$ cat src/rtl/seg_scan_ctrl.sv
// -----------------------------------------------------------------------------
// seg_scan_ctrl
//
// Time-multiplexed scan controller for a 4-digit seven-segment display.
// Drives the 2-bit select of the downstream anode decoder and the active-low
// cathode pattern for whichever digit is currently selected. Display values
// are double-buffered: a load lands in a pending register and is committed to
// the active register only at a frame boundary (sel wrapping 3 -> 0), so a
// digit never tears mid-scan.
//
// Parameters
//   CLK_DIV     clock cycles per digit slot (>= 1)
//   CNT_W       prescaler width, 2**CNT_W >= CLK_DIV
//
// Ports
//   clk         system clock, rising edge
//   rst_n       asynchronous active-low reset
//   en          scan enable; 0 freezes prescaler and sel
//   load        single-cycle strobe capturing data_in/dp_in into pending
//   data_in     four hex digits, nibble k shown on digit k (0 = rightmost)
//   dp_in       decimal-point request per digit, 1 = lit
//   blank_lz    1 = blank leading zeros
//   sel         digit select to the anode decoder
//   seg         cathodes {g,f,e,d,c,b,a}, active-low
//   dp          decimal-point cathode, active-low
//   frame_done  one-cycle pulse in the cycle after sel wraps 3 -> 0
//   load_ack    one-cycle pulse when a pending value is committed
// -----------------------------------------------------------------------------
module seg_scan_ctrl #(
    parameter int unsigned CLK_DIV = 100000,
    parameter int unsigned CNT_W   = 17
) (
    input  logic        clk,
    input  logic        rst_n,
    input  logic        en,
    input  logic        load,
    input  logic [15:0] data_in,
    input  logic [3:0]  dp_in,
    input  logic        blank_lz,
    output logic [1:0]  sel,
    output logic [6:0]  seg,
    output logic        dp,
    output logic        frame_done,
    output logic        load_ack
);

    localparam logic [CNT_W-1:0] PS_LAST = CNT_W'(CLK_DIV - 1);

    // Registered state
    logic [CNT_W-1:0] ps_q,         ps_d;
    logic [1:0]       sel_q,        sel_d;
    logic [15:0]      active_q,     active_d;
    logic [3:0]       active_dp_q,  active_dp_d;
    logic [19:0]      pend_q,       pend_d;
    logic             pend_valid_q, pend_valid_d;
    logic             frame_done_q, frame_done_d;
    logic             load_ack_q,   load_ack_d;

    // Scan timing
    logic tick;
    logic boundary;

    // Digit decode
    logic [3:0] nib;
    logic [6:0] seg_hex;
    logic       z3, z2, z1;
    logic       blank;

    // -------------------------------------------------------------------------
    // Next-state logic
    // -------------------------------------------------------------------------
    always_comb begin
        tick     = en && (ps_q == PS_LAST);
        boundary = tick && (sel_q == 2'd3);

        ps_d = ps_q;
        if (en) begin
            ps_d = tick ? '0 : ps_q + 1'b1;
        end

        sel_d        = tick ? sel_q + 2'd1 : sel_q;
        frame_done_d = boundary;

        active_d     = active_q;
        active_dp_d  = active_dp_q;
        pend_d       = pend_q;
        pend_valid_d = pend_valid_q;
        load_ack_d   = 1'b0;

        if (load) begin
            pend_d       = {dp_in, data_in};
            pend_valid_d = 1'b1;
        end

        // A load coinciding with the boundary bypasses the pending buffer and
        // wins over any older pending value, so the newest data is shown.
        if (boundary) begin
            if (load) begin
                {active_dp_d, active_d} = {dp_in, data_in};
                pend_valid_d            = 1'b0;
                load_ack_d              = 1'b1;
            end else if (pend_valid_q) begin
                {active_dp_d, active_d} = pend_q;
                pend_valid_d            = 1'b0;
                load_ack_d              = 1'b1;
            end
        end
    end

    // -------------------------------------------------------------------------
    // State registers
    // -------------------------------------------------------------------------
    always_ff @(posedge clk or negedge rst_n) begin
        if (!rst_n) begin
            ps_q         <= '0;
            sel_q        <= '0;
            active_q     <= '0;
            active_dp_q  <= '0;
            pend_q       <= '0;
            pend_valid_q <= 1'b0;
            frame_done_q <= 1'b0;
            load_ack_q   <= 1'b0;
        end else begin
            ps_q         <= ps_d;
            sel_q        <= sel_d;
            active_q     <= active_d;
            active_dp_q  <= active_dp_d;
            pend_q       <= pend_d;
            pend_valid_q <= pend_valid_d;
            frame_done_q <= frame_done_d;
            load_ack_q   <= load_ack_d;
        end
    end

    // -------------------------------------------------------------------------
    // Digit output: purely combinational from sel_q and active_q
    // -------------------------------------------------------------------------
    always_comb begin
        nib = active_q[{sel_q, 2'b00} +: 4];

        unique case (nib)
            4'h0: seg_hex = 7'b1000000;
            4'h1: seg_hex = 7'b1111001;
            4'h2: seg_hex = 7'b0100100;
            4'h3: seg_hex = 7'b0110000;
            4'h4: seg_hex = 7'b0011001;
            4'h5: seg_hex = 7'b0010010;
            4'h6: seg_hex = 7'b0000010;
            4'h7: seg_hex = 7'b1111000;
            4'h8: seg_hex = 7'b0000000;
            4'h9: seg_hex = 7'b0010000;
            4'hA: seg_hex = 7'b0001000;
            4'hB: seg_hex = 7'b0000011;
            4'hC: seg_hex = 7'b1000110;
            4'hD: seg_hex = 7'b0100001;
            4'hE: seg_hex = 7'b0000110;
            default: seg_hex = 7'b0001110;
        endcase

        // zK: nibbles K..3 are all zero; digit 0 is never a leading zero.
        z3 = (active_q[15:12] == 4'h0);
        z2 = z3 && (active_q[11:8] == 4'h0);
        z1 = z2 && (active_q[7:4] == 4'h0);

        unique case (sel_q)
            2'd0:    blank = 1'b0;
            2'd1:    blank = blank_lz && z1;
            2'd2:    blank = blank_lz && z2;
            default: blank = blank_lz && z3;
        endcase

        seg = blank ? 7'b1111111 : seg_hex;
        dp  = blank ? 1'b1 : ~active_dp_q[sel_q];
    end

    assign sel        = sel_q;
    assign frame_done = frame_done_q;
    assign load_ack   = load_ack_q;

endmodule

$ cat config.mk
export PLATFORM = ihp-sg13g2
export DESIGN_NAME = seg_scan_ctrl
export DESIGN_NICKNAME = d
export VERILOG_FILES = /design/src/rtl/seg_scan_ctrl.sv
export SDC_FILE = /design/constraint.sdc
export NUM_CORES = 1
export LEC_CHECK = 0
export ABC_AREA = 1
export BUFFER_PORTS_ARGS = -buffer_cell sg13g2_buf_1
export CORE_MARGIN = 20
export CORE_UTILIZATION = 58
export CTS_CLUSTER_DIAMETER = 100
export CTS_CLUSTER_SIZE = 4
export DETAILED_ROUTE_END_ITERATION = 10
export HOLD_SLACK_MARGIN = 0.05
export PLACE_DENSITY = 0.89
export SKIP_CTS_REPAIR_TIMING = 1
export SYNTH_ARGS = -nofsm -noshare
export SYNTH_HDL_FRONTEND = slang
export SYNTH_SLANG_ARGS = --single-unit
$ cat constraint.sdc
create_clock -name clk -period 3.2 [get_ports clk]
set_clock_uncertainty 0.15 [all_clocks]
set_input_delay 0.32 -clock clk [delete_from_list [all_inputs] [get_ports clk]]
set_output_delay 0.32 -clock clk [all_outputs]
set_load 0.02 [all_outputs]
$ cat ihp-sg13g2_excerpts/config.mk
# Excerpt of ihp-sg13g2/config.mk
# The design's config.mk overrides what is set with ?=.
export DONT_USE_CELLS += \
sg13g2_lgcp_1 \
sg13g2_sighold \
sg13g2_slgcp_1 \
sg13g2_dfrbp_2
export CORE_MARGIN ?= 17.5
export PLACE_DENSITY ?= 0.65
export MIN_ROUTING_LAYER    ?= Metal2
export MAX_ROUTING_LAYER    ?= Metal5
$ cat ihp-sg13g2_excerpts/tech.lef
# Excerpt of ihp-sg13g2/lef/sg13g2_tech.lef
LAYER Metal2
  TYPE ROUTING ;
  DIRECTION VERTICAL ;
  PITCH 0.48 ;
  WIDTH 0.20 ;
END Metal2
LAYER Metal3
  TYPE ROUTING ;
  DIRECTION HORIZONTAL ;
  PITCH 0.42 ;
  WIDTH 0.20 ;
END Metal3
LAYER Metal4
  TYPE ROUTING ;
  DIRECTION VERTICAL ;
  PITCH 0.48 ;
  WIDTH 0.20 ;
END Metal4
LAYER Metal5
  TYPE ROUTING ;
  DIRECTION HORIZONTAL ;
  PITCH 0.42 ;
  WIDTH 0.20 ;
END Metal5
# Excerpt of ihp-sg13g2/lef/sg13g2_stdcell.lef
SITE CoreSite
  CLASS CORE ;
  SIZE 0.48 BY 3.78 ;
END CoreSite
$ cat ihp-sg13g2_excerpts/setRC.tcl
# Excerpt of ihp-sg13g2/setRC.tcl
# kohm/um and pF/um, for estimates until the routed wires are extracted.
set_layer_rc -layer Metal2 -resistance 2.53519E-03 -capacitance 1.69121E-04
set_layer_rc -layer Metal3 -resistance 1.54329E-03 -capacitance 1.82832E-04
set_layer_rc -layer Metal4 -resistance 6.31424E-04 -capacitance 1.66454E-04
set_layer_rc -layer Metal5 -resistance 6.84051E-04 -capacitance 8.57431E-05
set_wire_rc -signal -resistance 2.07259E-03 -capacitance 1.73072E-04
set_wire_rc -clock -resistance 2.48603E-03 -capacitance 1.44812E-04
$ cat ihp-sg13g2_excerpts/cells.lib
/* An excerpt, not the whole library; the values are those that the flow read. Cells: for some kinds
   of gate, the type with the most total area after synthesis (run 1). It also covers part of the
   worst setup path after layout (run 1). Some of that path's arcs have their delay table, with only
   the index points near the path's slews and loads. Of an arc's conditions, only those that set its
   delay on the path are kept. Other cells, attributes and tables are omitted. */
/* ihp-sg13g2/lib/sg13g2_stdcell_typ_1p20V_25C.lib */
library (sg13g2_stdcell_typ_1p20V_25C) {
  delay_model : table_lookup;
  capacitive_load_unit (1,pf);
  leakage_power_unit : "1pW";
  time_unit : "1ns";
  voltage_unit : "1V";
  nom_temperature : 25;
  nom_voltage : 1.2;
  operating_conditions (sg13g2_stdcell_typ_1p20V_25C) {
    process : 1;
    temperature : 25;
    voltage : 1.2;
  }
  lu_table_template (TIMING_DELAY_7x7ds1) {
    variable_1 : input_net_transition;
    variable_2 : total_output_net_capacitance;
  }
  cell (sg13g2_buf_1) {
    area : 7.2576;
    pin (X) {
      direction : "output";
      function : "A";
      max_capacitance : 0.3;
      timing () {
        related_pin : "A";
        timing_sense : positive_unate;
        timing_type : combinational;
        cell_rise (TIMING_DELAY_7x7ds1) {
          index_1 ("0.0186, 0.0966, 0.174");
          index_2 ("0.001, 0.0234, 0.039, 0.0648");
          values ( \
            "0.0497009, 0.115315, 0.158891, 0.230819", \
            "0.0829743, 0.149228, 0.192875, 0.26469", \
            "0.103788, 0.170779, 0.214343, 0.286279" \
          );
        }
      }
    }
    pin (A) {
      direction : "input";
      capacitance : 0.00226339;
    }
  }
  cell (sg13g2_dfrbpq_1) {
    area : 48.9888;
    cell_leakage_power : 510.516;
    pin (Q) {
      direction : "output";
      function : "IQ";
      max_capacitance : 0.3;
    }
    pin (CLK) {
      direction : "input";
      capacitance : 0.00276968;
    }
    pin (D) {
      direction : "input";
      capacitance : 0.00141962;
    }
    pin (RESET_B) {
      direction : "input";
      capacitance : 0.00508666;
    }
    ff (IQ,IQN) {
      clear : "RESET_B'";
      clocked_on : "CLK";
      next_state : "D";
    }
  }
  cell (sg13g2_inv_2) {
    area : 7.2576;
    pin (Y) {
      direction : "output";
      function : "!(A)";
      max_capacitance : 0.6;
      timing () {
        related_pin : "A";
        timing_sense : negative_unate;
        timing_type : combinational;
        cell_rise (TIMING_DELAY_7x7ds1) {
          index_1 ("0.0186, 0.0966");
          index_2 ("0.001, 0.0468");
          values ( \
            "0.0178818, 0.0843021", \
            "0.0336635, 0.126716" \
          );
        }
      }
    }
    pin (A) {
      direction : "input";
      capacitance : 0.00567488;
    }
  }
  cell (sg13g2_mux2_1) {
    area : 18.144;
    cell_leakage_power : 246.339;
    pin (X) {
      direction : "output";
      function : "(!S*A0)+(S*A1)";
      max_capacitance : 0.3;
    }
    pin (A0) {
      direction : "input";
      capacitance : 0.00278055;
    }
    pin (A1) {
      direction : "input";
      capacitance : 0.00288461;
    }
    pin (S) {
      direction : "input";
      capacitance : 0.00505031;
    }
  }
  cell (sg13g2_nand2_1) {
    area : 7.2576;
    cell_leakage_power : 81.2456;
    pin (Y) {
      direction : "output";
      function : "!(A*B)";
      max_capacitance : 0.3;
      timing () {
        related_pin : "B";
        timing_sense : negative_unate;
        timing_type : combinational;
        cell_fall (TIMING_DELAY_7x7ds1) {
          index_1 ("0.0186, 0.0966, 0.174");
          index_2 ("0.001, 0.0234");
          values ( \
            "0.0350609, 0.128175", \
            "0.0596944, 0.16506", \
            "0.0739712, 0.196359" \
          );
        }
      }
    }
    pin (A) {
      direction : "input";
      capacitance : 0.00288593;
    }
    pin (B) {
      direction : "input";
      capacitance : 0.00297812;
    }
  }
  cell (sg13g2_nor2_2) {
    area : 10.8864;
    pin (Y) {
      direction : "output";
      function : "!(A+B)";
      max_capacitance : 0.3;
      timing () {
        related_pin : "B";
        timing_sense : negative_unate;
        timing_type : combinational;
        cell_rise (TIMING_DELAY_7x7ds1) {
          index_1 ("0.0966, 0.174, 0.3294, 0.6408");
          index_2 ("0.001, 0.0234, 0.039");
          values ( \
            "0.0515849, 0.133242, 0.179925", \
            "0.062146, 0.161613, 0.212425", \
            "0.0767924, 0.204997, 0.266687", \
            "0.0960221, 0.26652, 0.346924" \
          );
        }
      }
    }
    pin (A) {
      direction : "input";
      capacitance : 0.00580332;
    }
    pin (B) {
      direction : "input";
      capacitance : 0.00560432;
    }
  }
  cell (sg13g2_o21ai_1) {
    area : 9.072;
    cell_leakage_power : 126.64;
    pin (Y) {
      direction : "output";
      function : "!((A1+A2)*B1)";
      max_capacitance : 0.3;
      timing () {
        related_pin : "B1";
        timing_sense : negative_unate;
        timing_type : combinational;
        when : "(!A1 * A2)";
        cell_rise (TIMING_DELAY_7x7ds1) {
          index_1 ("0.0186, 0.0966");
          index_2 ("0.001, 0.0234");
          values ( \
            "0.0262113, 0.103863", \
            "0.049992, 0.147256" \
          );
        }
      }
    }
    pin (A1) {
      direction : "input";
      capacitance : 0.00337155;
    }
    pin (A2) {
      direction : "input";
      capacitance : 0.0033406;
    }
    pin (B1) {
      direction : "input";
      capacitance : 0.00320963;
    }
  }
}
## Cells and area after synthesis (run 1), for the excerpt's cell types

Instances and area:

| cell type | count | total area (um2) |
|---|---|---|
| dfrbpq_1 | 62 | 3037.3 |
| mux2_1 | 20 | 362.9 |
| nand2_1 | 47 | 341.1 |
| o21ai_1 | 31 | 281.2 |
| nor2_2 | 3 | 32.7 |
| buf_1 | 2 | 14.5 |
| inv_2 | 1 | 7.3 |
| types not in the excerpt (20) | 137 | 1141.2 |
| total | 303 | 5218.1 |

## Worst setup path after layout (run 1), arc by arc

Extracted parasitics: loads include the wires, and delays are computed at the effective capacitance, not at the whole load.

| start of the path | value |
|---|---|
| path kind | input to register |
| input arrival | 0.3200 ns |

Arcs:

| cell type | pins | edges | input wire delay (ns) | input slew (ns) | fanout | load (pF) | cell delay (ns) |
|---|---|---|---|---|---|---|---|
| dlygate4sd3_1 | A->X | rise->rise | 0.0000 | 0.0000 | 1 | 0.0032 | 0.3430 |
| buf_1 | A->X | rise->rise | 0.0000 | 0.0352 | 5 | 0.0248 | 0.1264 |
| nand2_1 | B->Y | rise->fall | 0.0002 | 0.1072 | 1 | 0.0043 | 0.0774 |
| nor4_1 | C->Y | fall->rise | 0.0000 | 0.0511 | 1 | 0.0049 | 0.1545 |
| nand3_1 | A->Y | rise->fall | 0.0000 | 0.1470 | 7 | 0.0342 | 0.3054 |
| nor2_2 | B->Y | fall->rise | 0.0008 | 0.3010 | 3 | 0.0093 | 0.1198 |
| nand2_1 | A->Y | rise->fall | 0.0001 | 0.0983 | 1 | 0.0092 | 0.0946 |
| inv_2 | A->Y | fall->rise | 0.0001 | 0.0739 | 4 | 0.0213 | 0.0666 |
| buf_1 | A->X | rise->rise | 0.0003 | 0.0582 | 8 | 0.0323 | 0.1571 |
| buf_1 | A->X | rise->rise | 0.0005 | 0.1372 | 5 | 0.0200 | 0.1503 |
| buf_1 | A->X | rise->rise | 0.0001 | 0.0901 | 8 | 0.0355 | 0.1800 |
| nand2_1 | A->Y | rise->fall | 0.0003 | 0.1502 | 1 | 0.0059 | 0.0899 |
| o21ai_1 | B1->Y | fall->rise | 0.0001 | 0.0657 | 1 | 0.0075 | 0.0666 |

| end of the path | value |
|---|---|
| data arrival time | 2.2544 ns |
| data required time | 3.2299 ns |
| slack | 0.9755 ns |

==> results.sh, run 1 <==
export IMPL_grt_pass1_vias=2291
export IMPL_vias=2248
export IMPL_antenna_found_initial=0
export IMPL_synthToLayoutAreaGrowth_pct=18.8
export IMPL_slew_headroom_pct=86.4
export IMPL_timing_rr_end="active_q[1]$_DFFE_PN0P_"
export IMPL_drive_gt1_share_pct=6.49
export IMPL_use_metal2_pct=17.4
export IMPL_multi_input_area_um2=1850
export IMPL_min_period_ps=2220
export IMPL_power_density_nw_per_um2=292
export IMPL_place_ws_ps=1080
export IMPL_hpwl_um=6360
export IMPL_taps=0
export IMPL_drc=0
export IMPL_syn_cell_area_um2=5220
export IMPL_yosysTopAreaCellShare_pct=58.2
export IMPL_grtUsagemetal4_pct=0
export IMPL_place_area_um2=5520
export IMPL_routabilityCongestion=0.492
export IMPL_row_count=24
export IMPL_fill_cells=367
export IMPL_status="finished with violations"
export IMPL_busiest_layer="Metal2"
export IMPL_hold_viol_final=0
export IMPL_worst_ep_arrival_time_ps=2250
export IMPL_portBuffers=36
export IMPL_grt_max_degree=17
export IMPL_rsz0062_at_grt="no"
export IMPL_metal3WireLength_um=3840
export IMPL_reg2regPathDepth=12
export IMPL_syn_nets=328
export IMPL_hold_path_class="in -> reg"
export IMPL_dr_pass1_iters=4
export IMPL_viasPerCell=5.84
export IMPL_layout_nets=410
export IMPL_routed_wl_um=8650
export IMPL_violations="max-fanout violations"
export IMPL_seqCellArea_um2=3040
export IMPL_fin_tns_setup_ps=0
export IMPL_maxSlewViolCount=0
export IMPL_crit_path_start_kind="input port"
export IMPL_cts_buffer_depth=2
export IMPL_ys_ff_latch=62
export IMPL_grtUsageTotal_pct=6.87
export IMPL_ir_drop_mv=3.82
export IMPL_yosysUniqueCellTypes=27
export IMPL_critPathCaptureType="flip-flop"
export IMPL_wl_per_cell_um=22.5
export IMPL_synthCells=303
export IMPL_cp_required_ps=3230
export IMPL_clkTransAtPathRegs_ps=30
export IMPL_cp_endpoint="active_q[1]$_DFFE_PN0P_"
export IMPL_synth_area_leaders="dfrbpq_1 (58%), mux2_1 (7.0%), nand2_1 (6.5%), o21ai_1 (5.4%), inv_1 (4.5%)"
export IMPL_use_metal3_pct=10.9
export IMPL_htree_levels=4
export IMPL_dieArea_um2=18200
export IMPL_fin_util_pct=72.3
export IMPL_drtIter0Drc=136
export IMPL_r2r_start="ps_q[11]$_DFFE_PN0P_"
export IMPL_start_util_pct=60.8
export IMPL_numCtsBuffers=17
export IMPL_fmax_mhz=450
export IMPL_cts_root_buf="buf_4"
export IMPL_avgSynthCellArea_um2=17.2
export IMPL_worst_slew_pin_transition_ps=341
export IMPL_diodes=0
export IMPL_setup_viol=0
export IMPL_fin_ws_ps=976
export IMPL_wl_metal2_um=4560
export IMPL_crit_path_max_fanout=8
export IMPL_grt_pass1_wl_um=13600
export IMPL_r2r_slack_ps=1150
export IMPL_grt_overflow=0
export IMPL_period_share_pct=69.5
export IMPL_clock_latency_ps=330
export IMPL_drtAntennaViolNets=0
export IMPL_yosysSeqAreaShare_pct=58.2
export IMPL_synth_warnings=1
export IMPL_drv_fanout=1
export IMPL_synth_area_leader_cell="dfrbpq_1"
export IMPL_cts_tree="built"
export IMPL_cts_sinks=62
export IMPL_coreArea_um2=8580
export IMPL_maxCapViolations=0
export IMPL_fin_area_um2=6200
export IMPL_ios=37
export IMPL_die_h_um=135
export IMPL_total_leakage_power_nw=194
export IMPL_critPathKind="in -> reg"
export IMPL_critical_path_startpoint="en"
export IMPL_die_x_um=135
export IMPL_wl_metal4_um=246
## per-stage QoR
step	instances	power, W	hold slack, ps
2_1_floorplan	303	0.00118	119
5_1_grt	385	0.00187	50.6
6_report	385	0.00181	61.3
3_3_place_gp	349	0.00121	131
3_5_place_dp	349	0.00122	137
4_1_cts	368	0.00180	37.1
## area by class of cell
type / count / share of cell area [%]
Inverter: 44 / 3.89
Clock buffer: 17 / 6.32
Clock inverter: 2 / 0.176
Multi-Input combinational cell: 189 / 29.8
Sequential cell: 62 / 49.0
Timing Repair Buffer: 71 / 10.8
## per-layer routing
layer / part of all wire, % / vias up
Metal1: - / 1189
Metal2: 53 / 999
Metal3: 44 / 60
Metal4: 2.8 / 0
Metal5: 0 / -
## synthesized netlist by cell type
library cell / n
a21o_1: 1
a21oi_1: 7
a221oi_1: 1
a22oi_1: 2
and2_1: 3
buf_1: 2
buf_2: 4
buf_4: 1
buf_8: 1
dfrbpq_1: 62
inv_1: 43
inv_2: 1
mux2_1: 20
nand2_1: 47
nand2_2: 2
nand2b_1: 2
nand3_1: 11
nand4_1: 3
nor2_1: 30
nor2_2: 3
nor2b_1: 2
nor3_1: 11
nor3_2: 2
nor4_1: 2
o21ai_1: 31
xnor2_1: 6
xor2_1: 3
## kinds of logic (layout without fill, tap and decap cells)
| logic type | count (synthesis) | in the layout | synth area share, % |
|---|---|---|---|
| and+or+nand+nor | 118 | 118 | 18.5 |
| DFF | 62 | 62 | 58.2 |
| buffers and inverters | 52 | 134 | 6.33 |
| AOI/OAI and AO/OA | 42 | 42 | 7.54 |
| muxes | 20 | 20 | 6.95 |
| xor gates and xnor gates | 9 | 9 | 2.50 |
## worst max-delay path, cell delays in order
cell and delay [ps]:
dlygate4sd3_1 340, buf_1 130, nand2_1 80, nor4_1 150, nand3_1 310, nor2_2 120, nand2_1 90, inv_2 70
buf_1 160, buf_1 150, buf_1 180, nand2_1 90, o21ai_1 70
## layout by cell type, fill, tap and decap left out
master and n:
inv_1 45, nand2_1 47, a21oi_1 7, buf_4 1, buf_1 54, nor3_2 2
xor2_1 3, a22oi_1 2, buf_8 16, inv_2 1, a221oi_1 1, o21ai_1 31
nor2_2 3, dlygate4sd3_1 17, a21o_1 1, nor4_1 2, nand2_2 2, nand3_1 11
nor2b_1 2, nor3_1 11, dfrbpq_1 62, nand4_1 3, nand2b_1 2, mux2_1 20
and2_1 3, xnor2_1 6, nor2_1 30
## state kept, by name (all words and copies together), names as in the netlist
register / cells
active_dp_q: 4
pend_q: 20
pend_valid_q: 1
frame_done: 1
load_ack: 1
ps_q: 17
sel: 2
active_q: 16
## how the worst min path moves through the flow
stage                        start                      to  slack (ps)  cells past startpoint
6_report                data_in[1]   pend_q[1]$_DFFE_PN0P_          60                      2
5_1_grt                 data_in[2]   pend_q[2]$_DFFE_PN0P_          50                      2
4_1_cts                data_in[11]  pend_q[11]$_DFFE_PN0P_          40                      2
3_5_place_dp   ps_q[3]$_DFFE_PN0P_     ps_q[3]$_DFFE_PN0P_         140                      1
3_3_place_gp   ps_q[3]$_DFFE_PN0P_     ps_q[3]$_DFFE_PN0P_         130                      1
2_1_floorplan  ps_q[3]$_DFFE_PN0P_     ps_q[3]$_DFFE_PN0P_         120                      1
## power by group
| group | internal [W] | switching (W) |
|---|---|---|
| combinational | 0.0000571 | 0.0000438 |
| sequential | 0.00109 | 0.0000339 |
| clock | 0.000377 | 0.000209 |
| total | 0.00152 | 0.000287 |
No activity file was read; power rests on OpenSTA's default activity.
==> inputs of run 2 (changes only) <==
--- a/config.mk
+++ b/config.mk
@@ -8,12 +8,12 @@
 export ABC_AREA = 1
 export BUFFER_PORTS_ARGS = -buffer_cell sg13g2_buf_1
 export CORE_MARGIN = 20
-export CORE_UTILIZATION = 58
+export CORE_UTILIZATION = 57
 export CTS_CLUSTER_DIAMETER = 100
 export CTS_CLUSTER_SIZE = 4
 export DETAILED_ROUTE_END_ITERATION = 10
 export HOLD_SLACK_MARGIN = 0.05
-export PLACE_DENSITY = 0.89
+export PLACE_DENSITY = 0.88
 export SKIP_CTS_REPAIR_TIMING = 1
 export SYNTH_ARGS = -nofsm -noshare
 export SYNTH_HDL_FRONTEND = slang
==> constraint.sdc (replaced) <==
create_clock -name clk -period 2.1 [get_ports clk]
set_clock_uncertainty 0.15 [all_clocks]
set_input_delay 0.21 -clock clk [delete_from_list [all_inputs] [get_ports clk]]
set_output_delay 0.21 -clock clk [all_outputs]
set_load 0.02 [all_outputs]
==> run 2 against run 1 <==
  * The flow still finishes with violations (max-fanout violations)
  * Largest power group unchanged
  * Global-route usage fell by 0.38 points
  * Sequential power rose by 53%
  * Power rose by 53%
  * Combinational power rose by 58%
  * Cell count rose by 2.1%
  * Sequential share of layout area fell by 1.0 points
  * Critical endpoint is now seg[1]
  * Clock power rose by 52%
  * Largest cell class unchanged
  * Critical path depth fell by 2
  * Die area rose by 1.2%
==> results.sh, run 2 (synthesized netlist as in run 1, its figures left out) <==
export IMPL_status="finished with violations"
export IMPL_violations="max-fanout violations"
export IMPL_place_ws_ps=359
export IMPL_maxSlewViolCount=0
export IMPL_cp_cell_sequence="buf_2 > nor2_1 > nand2_1 > o21ai_1 > nor3_2 > buf_2 > nor2b_1 > nor2_1 > nor2_1 > nand3_1 > buf_1"
export IMPL_htree_levels=4
export IMPL_maxCapViolations=0
export IMPL_grt_max_degree=17
export IMPL_pwr_share_clk_pct=32.4
export IMPL_reg_top3="pend_q (20), ps_q (17), active_q (16)"
export IMPL_die_x_um=136
export IMPL_dieArea_um2=18400
export IMPL_fin_util_pct=73.1
export IMPL_seqPwrFrac_pct=61.8
export IMPL_row_count=24
export IMPL_slowest_stage="dfrbpq_1"
export IMPL_coreArea_um2=8670
export IMPL_hold_path_class="in -> reg"
export IMPL_power_switching_w=0.000437
export IMPL_taps=0
export IMPL_r2r_slack_ps=510
export IMPL_worst_slew_pin_transition_ps=298
export IMPL_diodes=0
export IMPL_drtIter0Drc=131
export IMPL_rsz0062_at_grt="no"
export IMPL_grt_pass1_vias=2284
export IMPL_ios=37
export IMPL_clock_latency_ps=330
export IMPL_cpMostUsedCell="nor2_1"
export IMPL_pwr_share_comb_pct=5.8
export IMPL_ir_drop_mv=8.28
export IMPL_numCtsBuffers=17
export IMPL_critPathKind="reg -> out"
export IMPL_slew_headroom_pct=88.1
export IMPL_final_cell_mix="dfrbpq_1 (62), buf_1 (54), nand2_1 (45)"
export IMPL_slowest_delay_ps=180
export IMPL_setup_viol=0
export IMPL_grtUsageTotal_pct=6.49
export IMPL_cts_sinks=62
export IMPL_vias=2289
export IMPL_power_w=0.00276
export IMPL_drc=0
export IMPL_cts_tree="built"
export IMPL_layout_nets=418
export IMPL_power_density_nw_per_um2=436
export IMPL_min_period_ps=1960
export IMPL_internal_power_w=0.00232
export IMPL_switching_share_pct=15.8
export IMPL_total_leakage_power_nw=194
export IMPL_drive_gt1_share_pct=8.40
export IMPL_grt_overflow=0
export IMPL_drtAntennaViolNets=0
export IMPL_fin_tns_setup_ps=0
export IMPL_synthToLayoutAreaGrowth_pct=21.3
export IMPL_routed_wl_um=9040
export IMPL_crit_path_max_fanout=8
export IMPL_drv_fanout=1
export IMPL_critPathCaptureType="output port"
export IMPL_layout_commonest_cell="dfrbpq_1"
export IMPL_period_share_pct=93.3
export IMPL_crit_path_start_kind="flip-flop"
export IMPL_grt_pass1_wl_um=13100
export IMPL_viasPerCell=5.82
export IMPL_portBuffers=36
export IMPL_fmax_mhz=511
export IMPL_dr_pass1_iters=4
export IMPL_min_delay_start="load"
export IMPL_antenna_found_initial=0
export IMPL_wl_per_cell_um=23.0
export IMPL_regMostFlops="pend_q"
export IMPL_start_util_pct=60.2
export IMPL_cts_buffer_depth=2
export IMPL_hpwl_um=6410
export IMPL_routabilityCongestion=0.492
export IMPL_hold_viol_final=0
export IMPL_worst_ep_arrival_time_ps=1600
export IMPL_critical_path_startpoint="sel[0]$_DFFE_PN0P_"
export IMPL_clkTransAtPathRegs_ps=30
export IMPL_die_h_um=136
export IMPL_r2r_start="ps_q[12]$_DFFE_PN0P_"
export IMPL_fin_ws_ps=142
export IMPL_cts_root_buf="buf_4"
export IMPL_cp_required_ps=1740
export IMPL_largest_reg_flops=20
==> run 2: cell count changes in the layout (fill, tap and decap cells not counted), sizes merged <==
cell / before / now
buf: 71 / 74
dlygate4sd3: 17 / 22
==> run 2: path summary, 6_finish.rpt <==
check,to,cells past startpoint
max in group asynchronous,pend_q[3]$_DFFE_PN0P_,4
min,pend_q[15]$_DFFE_PN0P_,2
max reg2reg,active_dp_q[1]$_DFFE_PN0P_,10
min reg2reg,ps_q[3]$_DFFE_PN0P_,1
max,seg[1],11
min in group asynchronous,pend_q[12]$_DFFE_PN0P_,2
==> run 2: metrics by stage <==
step / area (um^2) / std cells / hold WS [ps]
detailed placement: 5540 / 351 / 133
CTS: 5940 / 370 / -70.0
global route: 6330 / 393 / 60.9
floorplan: 5220 / 303 / 119
global placement: 5540 / 351 / 131
finish: 6330 / 393 / 66.6
==> run 2: power groups by stage <==
stage,clock network (W),registers (W),logic [W]
after floorplan,0,0.00171,0.0000900
after global placement,0,0.00171,0.000129
after detailed placement,0,0.00172,0.000133
after CTS,0.000894,0.00171,0.000135
after global routing,0.000951,0.00172,0.000173
final,0.000895,0.00171,0.000160
==> run 2: layout make-up <==
type / instances / area [um^2]
clock inverters: 2 / 10.9
repair buffers: 79 / 778
inverters: 44 / 243
flip-flops and latches: 62 / 3040
clock buffers: 17 / 392
fillers: 360 / 2340
multi-input cells: 189 / 1870
==> run 2: per-layer routing <==
layer / track usage, % / vias to the layer above / routed length [um]
Metal5: 0 / - / 0
Metal4: 0 / 0 / 290
Metal3: 10.4 / 46 / 3880
Metal2: 16.2 / 1032 / 4860
Metal1: - / 1211 / -
==> run 2: critical path: cells and delay by family, from the launching register on <==
| kind | cells | cell delay (ps) |
|---|---|---|
| flip-flops | 1 | 180 |
| AND/OR/NAND/NOR | 7 | 650 |
| buffers and inverters | 3 | 360 |
| AO/OA/AOI/OAI | 1 | 70 |
==> inputs of run 3 (changes only) <==
--- a/config.mk
+++ b/config.mk
@@ -6,14 +6,14 @@
 export NUM_CORES = 1
 export LEC_CHECK = 0
 export ABC_AREA = 1
-export BUFFER_PORTS_ARGS = -buffer_cell sg13g2_buf_1
 export CORE_MARGIN = 20
-export CORE_UTILIZATION = 57
+export CORE_UTILIZATION = 58
 export CTS_CLUSTER_DIAMETER = 100
 export CTS_CLUSTER_SIZE = 4
 export DETAILED_ROUTE_END_ITERATION = 10
+export DONT_BUFFER_PORTS = 1
 export HOLD_SLACK_MARGIN = 0.05
-export PLACE_DENSITY = 0.88
+export PLACE_DENSITY = 0.84
 export SKIP_CTS_REPAIR_TIMING = 1
 export SYNTH_ARGS = -nofsm -noshare
 export SYNTH_HDL_FRONTEND = slang
==> constraint.sdc (replaced) <==
create_clock -name clk -period 2.1 [get_ports clk]
set_clock_uncertainty 0.15 [all_clocks]
set_input_delay 0 -clock clk [delete_from_list [all_inputs] [get_ports clk]]
set_output_delay 0 -clock clk [all_outputs]
set_load 0.02 [all_outputs]
==> run 3 against run 2 <==
  * The flow still finishes with violations (max-fanout violations)
  * Setup slack better by 62 ps
  * Power is 2.6% higher
  * Via count grew 3.7%
  * Critical path depth decreased by 1
  * Critical endpoint unchanged
  * Design area rose by 1.3%
  * Largest power group unchanged
  * Sequential power about the same
  * Cell count fell by 5.6%
  * Clock power increased by 2.9%
  * Global-route usage hardly changed
  * Count of clock-buffer cells in the layout unchanged
  * Largest cell class unchanged
  * Die area is 1.2% lower
==> results.sh, run 3 (synthesized netlist as in run 1, its figures left out) <==
export IMPL_drc=0
export IMPL_numCtsBuffers=17
export IMPL_routed_wl_um=10400
export IMPL_ir_drop_mv=5.46
export IMPL_slew_headroom_pct=88.5
export IMPL_maxSlewViolCount=0
export IMPL_layout_commonest_cell="dfrbpq_1"
export IMPL_period_share_pct=90.3
export IMPL_viasPerCell=6.40
export IMPL_min_period_ps=1900
export IMPL_htree_levels=4
export IMPL_grt_overflow=0
export IMPL_hold_path_class="in -> reg"
export IMPL_ios=37
export IMPL_regMostFlops="pend_q"
export IMPL_setup_viol=0
export IMPL_r2r_start="ps_q[13]$_DFFE_PN0P_"
export IMPL_grt_pass1_wl_um=12900
export IMPL_timing_rr_end="active_q[7]$_DFFE_PN0P_"
export IMPL_cts_sinks=62
export IMPL_place_area_um2=5200
export IMPL_hpwl_um=5710
export IMPL_multi_input_area_um2=1860
export IMPL_reg_top3="pend_q (20), ps_q (17), active_q (16)"
export IMPL_row_count=24
export IMPL_cts_buffer_depth=2
export IMPL_wl_per_cell_um=28.1
export IMPL_critPathCaptureType="output port"
export IMPL_hold_end="ps_q[0]$_DFFE_PN0P_"
export IMPL_critPathKind="reg -> out"
export IMPL_die_x_um=135
export IMPL_vias=2374
export IMPL_clkTransAtPathRegs_ps=30
export IMPL_min_delay_start="en"
export IMPL_clock_latency_ps=330
export IMPL_switching_share_pct=16.7
export IMPL_final_cell_mix="dfrbpq_1 (62), nand2_1 (47), dlygate4sd3_1 (46)"
export IMPL_power_density_nw_per_um2=442
export IMPL_rsz0062_at_grt="no"
export IMPL_fin_tns_setup_ps=0
export IMPL_portBuffers=0
export IMPL_internal_power_w=0.00236
export IMPL_drive_gt1_share_pct=7.55
export IMPL_drtIter0Drc=126
export IMPL_cts_tree="built"
export IMPL_drtAntennaViolNets=0
export IMPL_coreArea_um2=8580
export IMPL_diodes=0
export IMPL_hold_viol_final=0
export IMPL_worst_slew_pin_transition_ps=287
export IMPL_synthToLayoutAreaGrowth_pct=22.8
export IMPL_violations="max-fanout violations"
export IMPL_pwr_share_comb_pct=7.2
export IMPL_total_leakage_power_nw=194
export IMPL_dr_pass1_iters=4
export IMPL_drv_fanout=2
export IMPL_cts_root_buf="buf_4"
export IMPL_crit_path_max_fanout=5
export IMPL_largest_reg_flops=20
export IMPL_pwr_share_clk_pct=32.5
export IMPL_die_h_um=135
export IMPL_fmax_mhz=527
export IMPL_r2r_slack_ps=260
export IMPL_dieArea_um2=18200
export IMPL_status="finished with violations"
export IMPL_reg2regPathDepth=11
export IMPL_layout_nets=396
export IMPL_power_switching_w=0.000472
export IMPL_seqCellArea_um2=3040
export IMPL_fill_cells=339
export IMPL_fin_area_um2=6410
export IMPL_grtUsageTotal_pct=6.49
export IMPL_maxCapViolations=0
export IMPL_worst_ep_arrival_time_ps=1750
export IMPL_antenna_found_initial=0
export IMPL_grt_max_degree=63
export IMPL_seqPwrFrac_pct=60.3
export IMPL_crit_path_start_kind="flip-flop"
export IMPL_grt_pass1_vias=2065
export IMPL_taps=0
export IMPL_whs_path_depth=2
export IMPL_cp_required_ps=1950
export IMPL_routabilityCongestion=0.490
export IMPL_start_util_pct=60.8
-- run 3: cell types whose count changed in the layout (fill, tap and decap cells not counted), moves of 2 or more --
cell           before  now
dlygate4sd3_1      22   46
nand2_1            45   47
nand2_2             4    2
buf_1              54    9
buf_2               3    1
-- run 3: final cells by class --
cell class	count	share of cell area (%)
Inverter	44	3.76
Clock buffer	17	6.11
Timing Repair Buffer	57	13.6
Multi-Input combinational cell	189	29.0
Sequential cell	62	47.4
Clock inverter	2	0.170
-- run 3: per-stage QoR --
step / power [W] / setup slack (ps) / instances / utilization, % / hold WS [ps]
6_report: 0.00283 / 204 / 371 / 74.7 / 67.9
5_1_grt: 0.00290 / 44.0 / 371 / 74.7 / 78.1
4_1_cts: 0.00271 / 153 / 324 / 65.4 / -400
3_5_place_dp: 0.00182 / 474 / 305 / 60.7 / -59.4
3_3_place_gp: 0.00181 / 526 / 305 / 60.7 / -73.7
2_1_floorplan: 0.00180 / 782 / 303 / - / -76.8
-- run 3: worst max-delay path: stages (launching register included) --
cell      delay [ps]
dfrbpq_1         290
buf_1            180
nor2_1           110
nand2_1           60
o21ai_1           70
a221oi_1         210
nor2_1           110
inv_1             70
nor2_1            40
nor2_1            80
nand3_1          210
-- run 3: how the worst max path moves through the flow --
stage	start	to	slack (ps)	cells past startpoint
CTS	sel[0]$_DFFE_PN0P_	seg[1]	150	9
detailed placement	ps_q[11]$_DFFE_PN0P_	active_q[15]$_DFFE_PN0P_	470	11
global route	sel[0]$_DFFE_PN0P_	seg[1]	40	10
floorplan	sel[0]$_DFFE_PN0P_	seg[1]	780	9
finish	sel[0]$_DFFE_PN0P_	seg[1]	200	10
global placement	ps_q[15]$_DFFE_PN0P_	active_dp_q[2]$_DFFE_PN0P_	530	10
-- run 3: power by group through the flow --
stage               registers (W)   logic, W  clock network [W]
finish                    0.00171   0.000205           0.000921
global route              0.00172   0.000222           0.000964
CTS                       0.00171   0.000101           0.000903
detailed placement        0.00172  0.0000987                  0
global placement          0.00172  0.0000952                  0
floorplan                 0.00171  0.0000900                  0
-- run 3: routing by layer --
metal,GRT usage (%),part of all wire (%),wire [um],up-vias
Metal3,10.7,40,4180,96
Metal4,0,4.5,470,0
Metal1,-,-,-,1167
Metal2,15.8,55,5760,1111
Metal5,0,0,0,-
